**src/rtl/fifo_stream_reader_pkg.sv**
```systemverilog
// Shared definitions for the FIFO read-side stream consumer: FSM state
// encodings, output buffer depth, statistics counter widths and the
// credit check used to decide whether another pop fits in the buffer.
package fifo_reader_pkg;

  localparam logic [1:0] IDLE  = 2'd0;
  localparam logic [1:0] RUN   = 2'd1;
  localparam logic [1:0] DRAIN = 2'd2;

  localparam int BUF_DEPTH = 2;

  localparam int STAT_WORDS_W  = 32;
  localparam int STAT_STARVE_W = 16;

  // A new pop is allowed when the words already buffered plus the one still
  // in flight, minus the one leaving this cycle, leave room for it.
  function automatic logic credit_ok(input logic [1:0] occ,
                                     input logic       inflight,
                                     input logic       xfer);
    logic [2:0] pending;
    pending = {1'b0, occ} + {2'b00, inflight} - {2'b00, xfer};
    return pending < 3'(BUF_DEPTH);
  endfunction

endpackage

```
**src/rtl/fifo_stream_reader_if.sv**
```systemverilog
// Valid/ready output stream with burst framing. The reader drives it
// through the master modport, the downstream sink through the slave one.
interface fifo_stream_reader_if #(
  parameter int word_width = 8
);

  logic                  m_valid;
  logic                  m_ready;
  logic [word_width-1:0] m_data;
  logic                  m_last;

  modport master (output m_valid, output m_data, output m_last, input m_ready);
  modport slave  (input m_valid, input m_data, input m_last, output m_ready);

endinterface

```
**src/rtl/fifo_stream_reader_rd_skid_buffer.sv**
```systemverilog
// Two-entry output buffer for the FIFO stream reader. Words enter through a
// write port carrying {data,last}; the oldest word is always presented from
// the head register so the stream outputs stay stable while stalled.
module rd_skid_buffer
  import fifo_reader_pkg::*;
#(
  parameter int word_width = 8
) (
  input  logic                  r_clk,
  input  logic                  reset,
  input  logic                  wr_en,
  input  logic [word_width-1:0] wr_data,
  input  logic                  wr_last,
  output logic                  rd_valid,
  input  logic                  rd_ready,
  output logic [word_width-1:0] rd_data,
  output logic                  rd_last,
  output logic [1:0]            occ
);

  logic [word_width-1:0] head_data;
  logic                  head_last;
  logic [word_width-1:0] tail_data;
  logic                  tail_last;
  logic [1:0]            occ_q;
  logic                  xfer;

  assign rd_valid = (occ_q != 2'd0);
  assign rd_data  = head_data;
  assign rd_last  = head_last;
  assign occ      = occ_q;
  assign xfer     = rd_valid && rd_ready;

  // Move words head-ward on each transfer and place a newly captured word in
  // the first free slot; a simultaneous write and transfer keeps occupancy.
  always_ff @(posedge r_clk or posedge reset) begin
    if (reset) begin
      head_data <= '0;
      head_last <= 1'b0;
      tail_data <= '0;
      tail_last <= 1'b0;
      occ_q     <= 2'd0;
    end else begin
      case ({wr_en, xfer})
        2'b11: begin
          if (occ_q == 2'd1) begin
            head_data <= wr_data;
            head_last <= wr_last;
          end else begin
            head_data <= tail_data;
            head_last <= tail_last;
            tail_data <= wr_data;
            tail_last <= wr_last;
          end
        end
        2'b01: begin
          if (occ_q == 2'd2) begin
            head_data <= tail_data;
            head_last <= tail_last;
          end
          occ_q <= occ_q - 2'd1;
        end
        2'b10: begin
          if (occ_q == 2'd0) begin
            head_data <= wr_data;
            head_last <= wr_last;
            occ_q     <= 2'd1;
          end else if (occ_q == 2'd1) begin
            tail_data <= wr_data;
            tail_last <= wr_last;
            occ_q     <= 2'd2;
          end
        end
        default: begin
        end
      endcase
    end
  end

endmodule

```
**src/rtl/fifo_stream_reader.sv**
```systemverilog
// Read-side consumer of the asynchronous FIFO, entirely in the r_clk domain.
// Pops words while enabled and there is buffer credit, captures them after
// rd_lat cycles and re-presents them on a valid/ready stream with m_last
// marking every burst_len-th word.
// Optional statistics outputs (stat_words, stat_starve) are built only when
// the macro FIFO_READER_STATS_EN is defined.
module fifo_stream_reader
  import fifo_reader_pkg::*;
#(
  parameter int word_width = 8,
  parameter int burst_len  = 4,
  parameter int rd_lat     = 1
) (
  input  logic                     r_clk,
  input  logic                     reset,
  input  logic                     enable,
  input  logic                     fifo_empty,
  input  logic [word_width-1:0]    fifo_data,
  output logic                     fifo_rd,
  fifo_stream_reader_if.master     strm,
  output logic                     busy
`ifdef FIFO_READER_STATS_EN
  ,
  output logic [STAT_WORDS_W-1:0]  stat_words,
  output logic [STAT_STARVE_W-1:0] stat_starve
`endif
);

  localparam logic [7:0] LAST_IDX = 8'(burst_len - 1);

  logic [1:0]            state_q;
  logic [1:0]            state_d;
  logic [1:0]            occ;
  logic                  inflight;
  logic                  xfer;
  logic                  cap_en;
  logic [word_width-1:0] cap_data;
  logic                  cap_last;
  logic [7:0]            burst_cnt;
  logic                  buf_valid;
  logic [word_width-1:0] buf_data;
  logic                  buf_last;

  assign strm.m_valid = buf_valid;
  assign strm.m_data  = buf_data;
  assign strm.m_last  = buf_last;
  assign xfer         = buf_valid && strm.m_ready;

  assign fifo_rd = (state_q == RUN) && !fifo_empty && credit_ok(occ, inflight, xfer);
  assign busy    = (state_q != IDLE) || (occ != 2'd0) || inflight;

  generate
    if (rd_lat == 0) begin : g_lat0
      assign inflight = 1'b0;
      assign cap_en   = fifo_rd;
      assign cap_data = fifo_data;
    end else begin : g_lat1
      logic inflight_q;

      // Remember that a pop was issued; its data is valid on the next cycle.
      always_ff @(posedge r_clk or posedge reset) begin
        if (reset) begin
          inflight_q <= 1'b0;
        end else begin
          inflight_q <= fifo_rd;
        end
      end

      assign inflight = inflight_q;
      assign cap_en   = inflight_q;
      assign cap_data = fifo_data;
    end
  endgenerate

  // Words are delivered in capture order and every captured word is
  // delivered, so numbering them at capture gives each its burst position.
  assign cap_last = (burst_cnt == LAST_IDX);

  // Advance the burst position per word, wrapping after the last of a burst.
  always_ff @(posedge r_clk or posedge reset) begin
    if (reset) begin
      burst_cnt <= 8'd0;
    end else if (cap_en) begin
      burst_cnt <= cap_last ? 8'd0 : burst_cnt + 8'd1;
    end
  end

  // Next-state selection: enable starts or resumes reading, dropping it
  // drains outstanding words before returning to idle.
  always_comb begin
    state_d = state_q;
    case (state_q)
      IDLE:    if (enable) state_d = RUN;
      RUN:     if (!enable) state_d = DRAIN;
      DRAIN: begin
        if (enable) begin
          state_d = RUN;
        end else if ((occ == 2'd0) && !inflight) begin
          state_d = IDLE;
        end
      end
      default: state_d = IDLE;
    endcase
  end

  // State register.
  always_ff @(posedge r_clk or posedge reset) begin
    if (reset) begin
      state_q <= IDLE;
    end else begin
      state_q <= state_d;
    end
  end

  rd_skid_buffer #(
    .word_width(word_width)
  ) u_skid (
    .r_clk   (r_clk),
    .reset   (reset),
    .wr_en   (cap_en),
    .wr_data (cap_data),
    .wr_last (cap_last),
    .rd_valid(buf_valid),
    .rd_ready(strm.m_ready),
    .rd_data (buf_data),
    .rd_last (buf_last),
    .occ     (occ)
  );

`ifdef FIFO_READER_STATS_EN
  // Saturating counts of delivered words and of RUN cycles with nothing to send.
  always_ff @(posedge r_clk or posedge reset) begin
    if (reset) begin
      stat_words  <= '0;
      stat_starve <= '0;
    end else begin
      if (xfer && (stat_words != '1)) begin
        stat_words <= stat_words + 1'b1;
      end
      if ((state_q == RUN) && fifo_empty && (occ == 2'd0) && (stat_starve != '1)) begin
        stat_starve <= stat_starve + 1'b1;
      end
    end
  end
`endif

endmodule

```
**src/flat_wrapper.sv**
```systemverilog
// flat-port wrapper written by rule: the top's interface ports become plain ports
module fifo_stream_reader_flat import fifo_reader_pkg::*;
#(
  parameter int word_width = 8,
  parameter int burst_len  = 4,
  parameter int rd_lat     = 1
)
  (r_clk, reset, enable, fifo_empty, fifo_data, fifo_rd, busy, strm_m_valid, strm_m_data, strm_m_last, strm_m_ready);
  fifo_stream_reader_if #(.word_width(word_width)) strm_i ();
  input  logic r_clk;
  input  logic reset;
  input  logic enable;
  input  logic fifo_empty;
  input  logic [word_width-1:0] fifo_data;
  output logic fifo_rd;
  output logic busy;
  output wire logic [$bits(strm_i.m_valid)-1:0] strm_m_valid;
  output wire logic [$bits(strm_i.m_data)-1:0] strm_m_data;
  output wire logic [$bits(strm_i.m_last)-1:0] strm_m_last;
  input wire logic [$bits(strm_i.m_ready)-1:0] strm_m_ready;
  assign strm_m_valid = strm_i.m_valid;
  assign strm_m_data = strm_i.m_data;
  assign strm_m_last = strm_i.m_last;
  assign strm_i.m_ready = strm_m_ready;
  fifo_stream_reader #(.word_width(word_width), .burst_len(burst_len), .rd_lat(rd_lat)) u_core (.r_clk(r_clk), .reset(reset), .enable(enable), .fifo_empty(fifo_empty), .fifo_data(fifo_data), .fifo_rd(fifo_rd), .strm(strm_i), .busy(busy));
endmodule
```
**config.mk**
```make
export PLATFORM = ihp-sg13g2
export DESIGN_NAME = fifo_stream_reader_flat
export DESIGN_NICKNAME = d
export VERILOG_FILES = /design/src/rtl/fifo_stream_reader_pkg.sv /design/src/rtl/fifo_stream_reader_if.sv /design/src/rtl/fifo_stream_reader_rd_skid_buffer.sv /design/src/rtl/fifo_stream_reader.sv /design/src/flat_wrapper.sv
export SDC_FILE = /design/constraint.sdc
export NUM_CORES = 1
export LEC_CHECK = 0
export ABC_AREA = 1
export ABC_CLOCK_PERIOD_IN_PS = 900
export BUFFER_PORTS_ARGS = -buffer_cell sg13g2_buf_4
export CELL_PAD_IN_SITES_DETAIL_PLACEMENT = 0
export CELL_PAD_IN_SITES_GLOBAL_PLACEMENT = 1
export CORE_ASPECT_RATIO = 0.9
export CORE_MARGIN = 25
export CORE_UTILIZATION = 41
export CTS_BUF_LIST = sg13g2_buf_4
export CTS_CLUSTER_DIAMETER = 30
export CTS_CLUSTER_SIZE = 6
export DETAILED_ROUTE_END_ITERATION = 12
export HOLD_SLACK_MARGIN = 0.06
export PLACE_DENSITY = 0.8
export REMOVE_ABC_BUFFERS = 1
export SLEW_MARGIN = 10
export SYNTH_ARGS = -nofsm -noshare
export SYNTH_HDL_FRONTEND = slang
export SYNTH_SLANG_ARGS = --single-unit
```
**constraint.sdc**
```tcl
create_clock -name r_clk -period 0.9 [get_ports r_clk]
set_input_delay 0.045 -clock r_clk [delete_from_list [all_inputs] [get_ports r_clk]]
set_output_delay 0.045 -clock r_clk [all_outputs]
set_load 0.005 [all_outputs]
```
==> reports/metrics.csv, run 1 <==
stage;metric;value;unit
setup_path;rr_endpoint;u_core.u_skid.rd_last$_DFFE_PP0P_;
place;postPlaceCellArea;3800;sq um
clock_network;clk_latency;0.22;ns
die;initial_core_util;43.1;%
drt;drt-initial-drc-count;74;
hold_path;hold_end;u_core.u_skid.occ[0]$_DFFE_PP0P_;
setup_path;r2r_setup_slack;-0.11;ns
setup_path;end_kind;flop;
place;port-buffer-count;24;
global_route;first_global_vias;1716;
final_layout;final_nets;321;
clock_network;cts.sinks;31;
setup_path;critPathLaunchType;flop;
clock_network;htreeDepth;3;
setup_path;worstSetupPathType;reg -> reg;
timing;drv_fanout;0;
die;tap_cells;0;
final_layout;final_common_cell;buf_4;
drt;routed_wirelength;6.24;mm
yosys;syn_avg_cell_area;14.5;sq um
place;dp_hpwl;4.50;mm
clock_network;cts_tree;built;
timing;tightestPinTransition;0.182;ns
setup_path;crit_arrival;1.11;ns
drt;drc_errors;0;
setup_path;critical_path.cell_chain;buf_4 -> nor2_2 -> nor2_2 -> xnor2_1 -> buf_8 -> buf_8 -> nand2_1 -> a21oi_1;
drt;wl_metal2;3.42;mm
timing;drv_slew;0;
clock_network;cts_made_buffers;9;
yosys;synthTopCellsByArea;dfrbpq_1, nand2_1, a21oi_1;
global_route;grt_usage;4.76;%
final_layout;drive_gt1_share;33.9;%
final_layout;n_antenna_cell;0;
hold_path;hold_class;in -> reg;
timing;rsz0062_at_grt;yes;
die;die-height;133;um
die;die_area;18900;sq um
drt;topRoutingLayerUsed;Metal4;
setup_path;critical_path_peak_fanout;5;
clock_network;cts_root_buf;buf_4;
timing;fin_worst_skew;0.00311;ns
timing;fin_crit_sh;112;%
drt;wl_metal4;34;um
flow_run;drv_cap;0;
final_layout;postLayoutCellArea;4400;sq um
power;power.density;1330;nW/um^2
drt;dr.pass1.iters;4;
clock_network;max-clock-path-buffers;2;
timing;period_needed;1.01;ns
die;ios;25;
status;violations;negative setup slack;
final_layout;fin_util;60.4;%
timing;fmax;989;MHz
yosys;ys_seq_area_share;48.4;%
final_layout;most-common-layout-cells;buf_4, nand2_1, buf_1, dfrbpq_1, nor2_1;
global_route;grt_max_degree;9;
drt;postRouteAntennaNets;0;
yosys;synth_top_area_share;48.4;%
global_route;grt_pass1_wl;10.1;mm
yosys;synth_cell_type_count;20;
hold_path;hp-start;strm_m_ready;
setup_path;worst_path_max_delay_cell;dfrbpq_2;
power;leakagePower;0.208;uW
timing;finalSetupTns;-1.66;ns
power;power;5840;uW
final_layout;area_delta_synth_final;40.3;%
setup_path;rr_worst_depth;8;
drt;post_drt_wl_per_cell;20.3;um
global_route;antenna_found_initial;0;
setup_path;r2r_start;u_core.u_skid.occ[1]$_DFFE_PP0P_;
setup_path;required;1.00;ns
place;dp_slack;-0.0624;ns
timing;finalWorstSetupSlack;-0.111;ns
setup_path;path_delay_family;buffers and inverters;
clock_network;clk_pin_slew;0.04;ns
setup_path;critPathBufInv;3;
drt;wl_metal3;2.78;mm
yosys;syn_area;3140;sq um
power;ir_worst_vdd;22100;uV
status;outcome;finished with violations;
yosys;synthCells;216;
yosys;ys_warn_count;1;
yosys;synth_seq_cells;31;
timing;maxSlewHeadroom;92.7;%
place;gp_congestion;0.481;
die;core-area;7280;sq um
setup_path;critPathMaxStageDelay;0.19;ns
global_route;gr-total-overflow;0;
drt;vias_per_cell;5.34;
yosys;synth_top_cell_by_area;dfrbpq_1;
die;rows;21;
timing;setup_violations;22;
hold_path;holdPathStages;4;
die;die_w;142;um
timing;hold_violations;0;
drt;vias;1640;
==> registers in the layout (all words and copies together) (netlist names) <==
signal and flops:
u_core.cap_en 1, u_core.u_skid.tail_last 1, u_core.u_skid.occ 2, u_core.state_q 2, u_core.u_skid.rd_last 1, u_core.u_skid.rd_data 8, u_core.burst_cnt 8, u_core.u_skid.tail_data 8
==> logic make-up after synthesis <==
group | Yosys count | synth area share (%)
buffers and inverters | 29 | 8.22
flip-flops | 31 | 48.4
XOR/XNOR | 7 | 3.24
AND/OR/NAND/NOR | 108 | 27.8
AO/OA/AOI/OAI | 41 | 12.3
==> worst register-to-register path, stage delays in order (launching register included) <==
cell	delay, ns
dfrbpq_2	0.19
buf_4	0.09
nor2_2	0.04
nor2_2	0.11
xnor2_1	0.16
buf_8	0.12
buf_8	0.07
nand2_1	0.05
a21oi_1	0.06
==> power breakdown <==
group | total (uW) | internal (uW) | switching, uW
Combinational | 2380 | 1240 | 1140
Clock | 693 | 368 | 324
Sequential | 2770 | 2580 | 190
Total | 5840 | 4190 | 1660
==> through the flow <==
stage	cells	hold WS, ns
CTS	306	0.0917
global placement	275	0.178
finish	307	0.0912
global route	307	0.0963
floorplan	209	0.101
detailed placement	275	0.182
==> metal layers <==
metal,track usage [%],vias up
Metal3,7.50,20
Metal2,12.0,711
Metal5,0,-
Metal4,0,0
Metal1,-,909
==> cell type report <==
type                       count  area [sq um]
inverter                      22           140
clock buffer                   9           131
multi-input combinational    156          1500
sequential                    31          1520
timing repair buffer          88          1100
clock inverter                 1          5.44
fill                         409          2880
==> synthesized netlist by cell type (all sizes together) <==
cell,n
a22oi,8
nand3,15
xnor2,5
a21oi,22
nor3,4
nor2,32
nand2,45
nor2b,11
xor2,2
inv,22
nor4,1
dfrbpq,31
buf,7
o21ai,11
==> timing repair <==
| item | 4_1_cts | 5_1_grt |
|---|---|---|
| setup buffers | 13 | 3 |
| endpoints found under the hold margin | 10 | 0 |
| pin swaps | 14 | 10 |
| hold buffers | 9 | 0 |
| resized for setup | 32 | 14 |
| endpoints found under the setup margin | 22 | 28 |
==> how the worst max path moves through the flow <==
stage	slack, ns	start	endpoint	depth (start not counted)
after floorplan	-0.11	u_core.u_skid.occ[1]$_DFFE_PP0P_	u_core.u_skid.rd_data[0]$_DFFE_PP0P_	7
after global placement	-0.03	u_core.u_skid.occ[1]$_DFFE_PP0P_	u_core.u_skid.rd_data[1]$_DFFE_PP0P_	7
after detailed placement	-0.06	u_core.u_skid.occ[0]$_DFFE_PP0P_	u_core.u_skid.rd_data[4]$_DFFE_PP0P_	8
after CTS	-0.11	u_core.u_skid.occ[1]$_DFFE_PP0P_	fifo_rd	7
after global routing	-0.17	u_core.u_skid.occ[1]$_DFFE_PP0P_	u_core.u_skid.rd_data[4]$_DFFE_PP0P_	9
final	-0.11	u_core.u_skid.occ[1]$_DFFE_PP0P_	u_core.u_skid.rd_last$_DFFE_PP0P_	8
No activity file was read; power rests on OpenSTA's default activity.
==> run 2, diff against run 1 <==
- ABC_CLOCK_PERIOD_IN_PS: 900 -> 1200
- CORE_UTILIZATION: 41 -> 50
- PLACE_DENSITY: 0.8 -> 0.91
- SYNTH_HIERARCHICAL: not set -> 1
- clock period: 0.9 -> 1.2 ns (I/O delays scaled with it)
==> reports/metrics.csv, run 2 <==
stage;metric;value;unit;change
clock_network;cts_root_buf;buf_4;;
setup_path;crit_arrival;1.05;ns;-0.06 ns
global_route;gr-total-overflow;0;;unchanged
timing;fin_worst_skew;0.00515;ns;+0.00205 ns
drt;postRouteAntennaNets;0;;unchanged
final_layout;most-common-layout-cells;nand2_1, nand3_1, buf_4, nor2_1, dfrbpq_1;;
setup_path;worstSetupPathType;reg -> out;;
die;rows;20;;-4.8%
drt;wl_metal2;3.16;mm;-7.6%
timing;tightestPinTransition;0.219;ns;+0.0367 ns
clock_network;cts.sinks;31;;unchanged
drt;routed_wirelength;6.25;mm;+0.19%
final_layout;n_antenna_cell;0;;unchanged
timing;fin_crit_sh;92.2;%;
power;power.internal;2920;uW;-30%
global_route;grt_pass1_wl;10.4;mm;+3.1%
yosys;syn_area;3370;sq um;+7.5%
clock_network;htreeDepth;3;;unchanged
final_layout;postLayoutCellArea;4050;sq um;-7.8%
die;ios;25;;unchanged
yosys;synthCells;238;;+10%
place;postPlaceCellArea;3750;sq um;-1.3%
power;power.density;1020;nW/um^2;-23%
timing;fmax;904;MHz;
timing;rsz0062_at_grt;no;;
yosys;synth.cells.most_frequent;nand2_1, nand3_1, dfrbpq_1, nor2_1, a21oi_1;;
yosys;synth_top_cell_by_area;dfrbpq_1;;
flow_run;drv_cap;0;;unchanged
clock_network;max-clock-path-buffers;2;;unchanged
die;die_area;17500;sq um;-7.6%
final_layout;fin_util;62.4;%;+2.0 points
global_route;grt_max_degree;9;;unchanged
timing;setup_violations;0;;-100%
die;initial_core_util;51.9;%;+8.8 points
power;power;4150;uW;-29%
clock_network;cts_made_buffers;9;;unchanged
die;tap_cells;0;;unchanged
drt;post_drt_wl_per_cell;21.0;um;+3.6%
timing;maxSlewHeadroom;91.3;%;-1.5 points
timing;drv_fanout;0;;unchanged
setup_path;critical_path_peak_fanout;8;;+3
global_route;grt_usage;5.39;%;+0.63 points
yosys;synth_seq_cells;31;;unchanged
place;dp_slack;0.0720;ns;+0.134 ns
timing;hold_violations;0;;unchanged
yosys;ys_warn_count;5;;+4
clock_network;post-cts-setup-buffers;0;;-13
global_route;antenna_found_initial;0;;unchanged
timing;period_needed;1.11;ns;
timing;finalWorstSetupSlack;0.0934;ns;+0.205 ns
clock_network;clk_pin_slew;0.04;ns;about the same
drt;dr.pass1.iters;4;;unchanged
final_layout;final_nets;311;;-3.1%
yosys;syn_avg_cell_area;14.2;sq um;-2.4%
power;pwr-share-comb;36.2;%;-4.5 points
final_layout;area_delta_synth_final;20.2;%;
power;ir_worst_vdd;9780;uV;-56%
die;die_w;137;um;-4.0%
yosys;synth_cell_type_count;25;;+25%
setup_path;critPathLaunchType;flop;;
drt;vias;1746;;+6.5%
yosys;synthTopCellsByArea;dfrbpq_1, nand3_1, nand2_1;;
die;die-height;128;um;-3.8%
die;core-area;6500;sq um;-11%
hold_path;hold_class;in -> reg;;
power;power_frac_clock;12.6;%;+0.7 points
power;seq_power_share;51.3;%;+3.9 points
timing;drv_slew;0;;unchanged
setup_path;end_kind;output port;;
setup_path;required;1.14;ns;+0.14 ns
drt;wl_metal4;118;um;+250%
drt;vias_per_cell;5.88;;+10%
final_layout;nFillCells;359;;-12%
final_layout;drive_gt1_share;19.5;%;-14 points
timing;finalSetupTns;0;ns;+1.66 ns
clock_network;cts_tree;built;;
status;outcome;finished, final reports clean;;
yosys;synth_top_area_share;45.0;%;-3.4 points
place;port-buffer-count;24;;unchanged
drt;drt-initial-drc-count;92;;+24%
place;dp_hpwl;4.76;mm;+5.7%
yosys;ys_seq_area_share;45.0;%;-3.4 points
power;power.switching;1230;uW;-26%
drt;drc_errors;0;;unchanged
clock_network;clk_latency;0.22;ns;about the same
power;leakagePower;0.175;uW;-16%
yosys;synth_most_common_cell;nand2_1;;
yosys;dominantRegCellSynth;dfrbpq_1;;
global_route;first_global_vias;1802;;+5.0%
drt;wl_metal3;2.97;mm;+6.7%
place;gp_congestion;0.457;;-4.9%
power;swShare;29.6;%;+1.3 points
final_layout;final_common_cell;nand2_1;;
## run 2: worst max-delay path: stages, from the launching register on
cell	delay (ns)
dfrbpq_2	0.23
buf_8	0.10
buf_2	0.09
nor3_2	0.13
nand3_1	0.10
nand3_1	0.06
nor2_2	0.04
buf_4	0.08
## run 2: what timing repair did
item                                   CTS  global route
pin swaps                                0             1
endpoints found under the hold margin   10             0
gates resized for setup                  2             3
setup endpoints to repair                1             7
hold buffers                             9             0
## run 2: kinds of logic after synthesis
group	share of synthesized area [%]
compound gates	8.99
buf+inv	8.02
flops	45.0
xor+xnor	3.01
simple gates	34.9
## run 2: power by group through the flow
| stage | Clock, uW | Combinational [uW] | Sequential, uW |
|---|---|---|---|
| 3_3_place_gp | 0 | 1470 | 2130 |
| 3_5_place_dp | 0 | 1470 | 2140 |
| 2_1_floorplan | 0 | 885 | 2110 |
| 5_1_grt | 579 | 1690 | 2170 |
| 6_report | 523 | 1500 | 2130 |
| 4_1_cts | 539 | 1500 | 2130 |
## run 2: per-stage QoR
stage / hold slack, ns / cells
after floorplan: 0.119 / 231
final: 0.0706 / 297
after global routing: 0.0623 / 297
after CTS: 0.0636 / 297
after detailed placement: 0.198 / 278
after global placement: 0.198 / 278
## run 2: cell type report
type / count / area (sq um) / share of cell area (%)
Multi-Input combinational cell: 180 / 1590 / 39.3
Sequential cell: 31 / 1520 / 37.6
Timing Repair Buffer: 56 / 686 / 16.9
Clock buffer: 9 / 131 / 3.22
Inverter: 20 / 116 / 2.86
Clock inverter: 1 / 5.44 / 0.134
## run 2: worst paths after layout
kind	start	endpoint	slack (ns)	depth (start not counted)
setup / recovery	u_core/cap_en$_DFF_PP0_	fifo_rd	0.09	7
hold / removal	fifo_data[2]	u_core/u_skid/tail_data[2]$_DFFE_PP0P_	0.07	3
setup reg to reg	u_core/u_skid/occ[1]$_DFFE_PP0P_	u_core/u_skid/rd_last$_DFFE_PP0P_	0.13	8
hold reg to reg	u_core/burst_cnt[7]$_DFFE_PP0P_	u_core/burst_cnt[7]$_DFFE_PP0P_	0.28	1
max in group asynchronous	reset	u_core/u_skid/rd_data[1]$_DFFE_PP0P_	0.71	3
min in group asynchronous	reset	u_core/cap_en$_DFF_PP0_	0.11	2
## run 2: routing by layer
layer   GRT usage, %  share of wire, %
Metal5             0                 0
Metal4             0               1.9
Metal3          9.13                48
Metal2          12.8                51
==> run 3, diff against run 2 <==
- CORE_UTILIZATION: 50 -> 30
- PLACE_DENSITY: 0.91 -> not set
- PLACE_DENSITY_LB_ADDON: not set -> 0.1
==> reports/metrics.csv, run 3 (synthesized netlist as in run 2, its figures left out) <==
stage;metric;value;unit;change
die;ios;25;;unchanged
power;power.switching;1250;uW;+1.4%
setup_path;required;1.31;ns;+0.17 ns
final_layout;most-common-layout-cells;nand2_1, nand3_1, buf_4, nor2_1, dfrbpq_1;;
power;ir_worst_vdd;8760;uV;-10%
setup_path;crit_arrival;1.20;ns;+0.15 ns
clock_network;max-clock-path-buffers;2;;unchanged
power;seq_power_share;50.7;%;-0.6 points
die;die_area;24400;sq um;+39%
timing;tightestPinTransition;0.239;ns;+0.0200 ns
final_layout;multi_input_area;1590;sq um;-0.23%
die;tap_cells;0;;unchanged
hold_path;hold_class;in -> reg;;
drt;vias_per_cell;5.74;;-2.3%
timing;maxSlewHeadroom;90.5;%;-0.80 points
timing;setup_violations;0;;unchanged
final_layout;area_delta_synth_final;20.7;%;
setup_path;critical_path.cell_chain;inv_4 -> nand2_1 -> buf_1 -> nand2_1 -> nand2_1 -> nand3_1 -> nor2b_1 -> nor2b_1;;
drt;dr.pass1.iters;4;;unchanged
final_layout;drive_gt1_share;19.5;%;-0.066 points
global_route;grt_usage;4.15;%;-1.2 points
timing;whs;0.0893;ns;+0.0187 ns
flow_run;drv_cap;0;;unchanged
setup_path;critical_path_peak_fanout;8;;unchanged
die;die-height;151;um;+18%
global_route;gr-total-overflow;0;;unchanged
final_layout;final_cells;298;;+0.34%
setup_path;worstSetupPathType;reg -> reg;;
die;core-area;10900;sq um;+68%
die;die_w;162;um;+18%
power;power_frac_clock;12.7;%;about the same
timing;drv_slew;0;;unchanged
final_layout;final_nets;312;;+0.32%
global_route;antenna_found_initial;0;;unchanged
timing;drv_fanout;0;;unchanged
place;dp_hpwl;5.28;mm;+11%
power;power.internal;2930;uW;+0.37%
setup_path;worst_path_max_delay_cell;dfrbpq_1;;
final_layout;final_common_cell;nand2_1;;
final_layout;nFillCells;739;;+110%
clock_network;htreeDepth;3;;unchanged
drt;drt-initial-drc-count;52;;-43%
status;outcome;finished, final reports clean;;
drt;routed_wirelength;6.94;mm;+11%
drt;postRouteAntennaNets;0;;unchanged
setup_path;end_kind;flop;;
clock_network;clk_pin_slew;0.04;ns;about the same
timing;fin_crit_sh;91.1;%;-1.1 points
setup_path;path_delay_family;simple AND/OR/NAND/NOR gates;;
place;postPlaceCellArea;3760;sq um;about the same
drt;vias;1711;;-2.0%
clock_network;clk_latency;0.23;ns;about the same
clock_network;cts.sinks;31;;unchanged
clock_network;cts_tree;built;;
timing;fin_worst_skew;0.00444;ns;-0.000716 ns
timing;rsz0062_at_grt;no;;
clock_network;cts_root_buf;buf_4;;
timing;period_needed;1.09;ns;-0.0135 ns
place;port-buffer-count;24;;unchanged
timing;hold_violations;0;;unchanged
setup_path;critPathMaxStageDelay;0.24;ns;about the same
die;rows;26;;+30%
place;gp_congestion;0.473;;+3.4%
timing;finalSetupTns;0;ns;unchanged
power;leakagePower;0.441;uW;+150%
die;initial_core_util;30.9;%;-21 points
global_route;grt_max_degree;9;;unchanged
clock_network;cts_made_buffers;9;;unchanged
clock_network;post-cts-setup-buffers;0;;unchanged
global_route;first_global_vias;1805;;+0.17%
setup_path;cp_common_cell;nand2_1;;
power;swShare;29.8;%;+0.22 points
final_layout;regArea;1520;sq um;unchanged
power;power.density;1030;nW/um^2;+0.33%
timing;fmax;915;MHz;+1.2%
final_layout;postLayoutCellArea;4070;sq um;+0.36%
drt;drc_errors;0;;unchanged
place;dp_cells;278;;unchanged
setup_path;critPathLaunchType;flop;;
global_route;grt_pass1_wl;11.1;mm;+6.5%
final_layout;n_antenna_cell;0;;unchanged
drt;post_drt_wl_per_cell;23.3;um;+11%
setup_path;critPathBufInv;2;;-1
power;pwr-share-comb;36.5;%;+0.3 points
-- run 3: changes by cell type in the layout (fill, tap and decap cells not counted), sizes merged --
| cell | previous run | this run |
|---|---|---|
| dlygate4sd3 | 9 | 10 |
-- run 3: layout make-up --
type                    instances  share of cell area [%]
multi-input cells             180                    39.1
clock inverters                 1                   0.134
clock buffers                   9                    3.21
flip-flops and latches         31                    37.4
repair buffers                 57                    17.3
inverters                      20                    2.85
-- run 3: final timing paths --
| check | startpoint | end | slack (ns) | cells after the start |
|---|---|---|---|---|
| setup / recovery | u_core/u_skid/occ[1]$_DFFE_PP0P_ | u_core/u_skid/rd_data[4]$_DFFE_PP0P_ | 0.11 | 8 |
| hold / removal | fifo_data[1] | u_core/u_skid/tail_data[1]$_DFFE_PP0P_ | 0.09 | 3 |
| setup reg to reg | u_core/u_skid/occ[1]$_DFFE_PP0P_ | u_core/u_skid/rd_data[4]$_DFFE_PP0P_ | 0.11 | 8 |
| hold reg to reg | u_core/burst_cnt[7]$_DFFE_PP0P_ | u_core/burst_cnt[7]$_DFFE_PP0P_ | 0.28 | 1 |
| max in group asynchronous | reset | u_core/u_skid/tail_data[1]$_DFFE_PP0P_ | 0.73 | 3 |
| min in group asynchronous | reset | u_core/cap_en$_DFF_PP0_ | 0.11 | 2 |
-- run 3: worst register-to-register path: stages, from the launching register on --
cell	delay (ns)
dfrbpq_1	0.24
inv_4	0.08
nand2_1	0.16
buf_1	0.15
nand2_1	0.05
nand2_1	0.07
nand3_1	0.05
nor2b_1	0.14
nor2b_1	0.05
-- run 3: per-stage QoR --
stage | setup WS [ns] | utilization, % | power [uW]
floorplan | 0.128 | - | 2990
global placement | 0.0692 | 34.5 | 3680
detailed placement | 0.0922 | 34.5 | 3650
CTS | 0.0320 | 36.9 | 4220
global route | 0.00371 | 37.3 | 4500
finish | 0.107 | 37.3 | 4180
-- run 3: what timing repair did --
action                                  in CTS  in global routing
endpoints found under the hold margin        9                  2
resized for setup                            0                  3
endpoints found under the setup margin       0                  2
hold buffers                                 8                  2
-- run 3: layer usage --
metal	wire (um)	share of wire (%)	global-route usage, %
Metal2	3350	48	9.47
Metal5	0	0	0
Metal4	101	1.5	0
Metal3	3490	50	7.36
-- run 3: power by group through the flow --
stage	Clock [uW]	Sequential [uW]	Combinational (uW)
after CTS	553	2120	1540
after global routing	598	2160	1740
after floorplan	0	2110	885
final	532	2120	1530
after global placement	0	2140	1540
after detailed placement	0	2130	1520
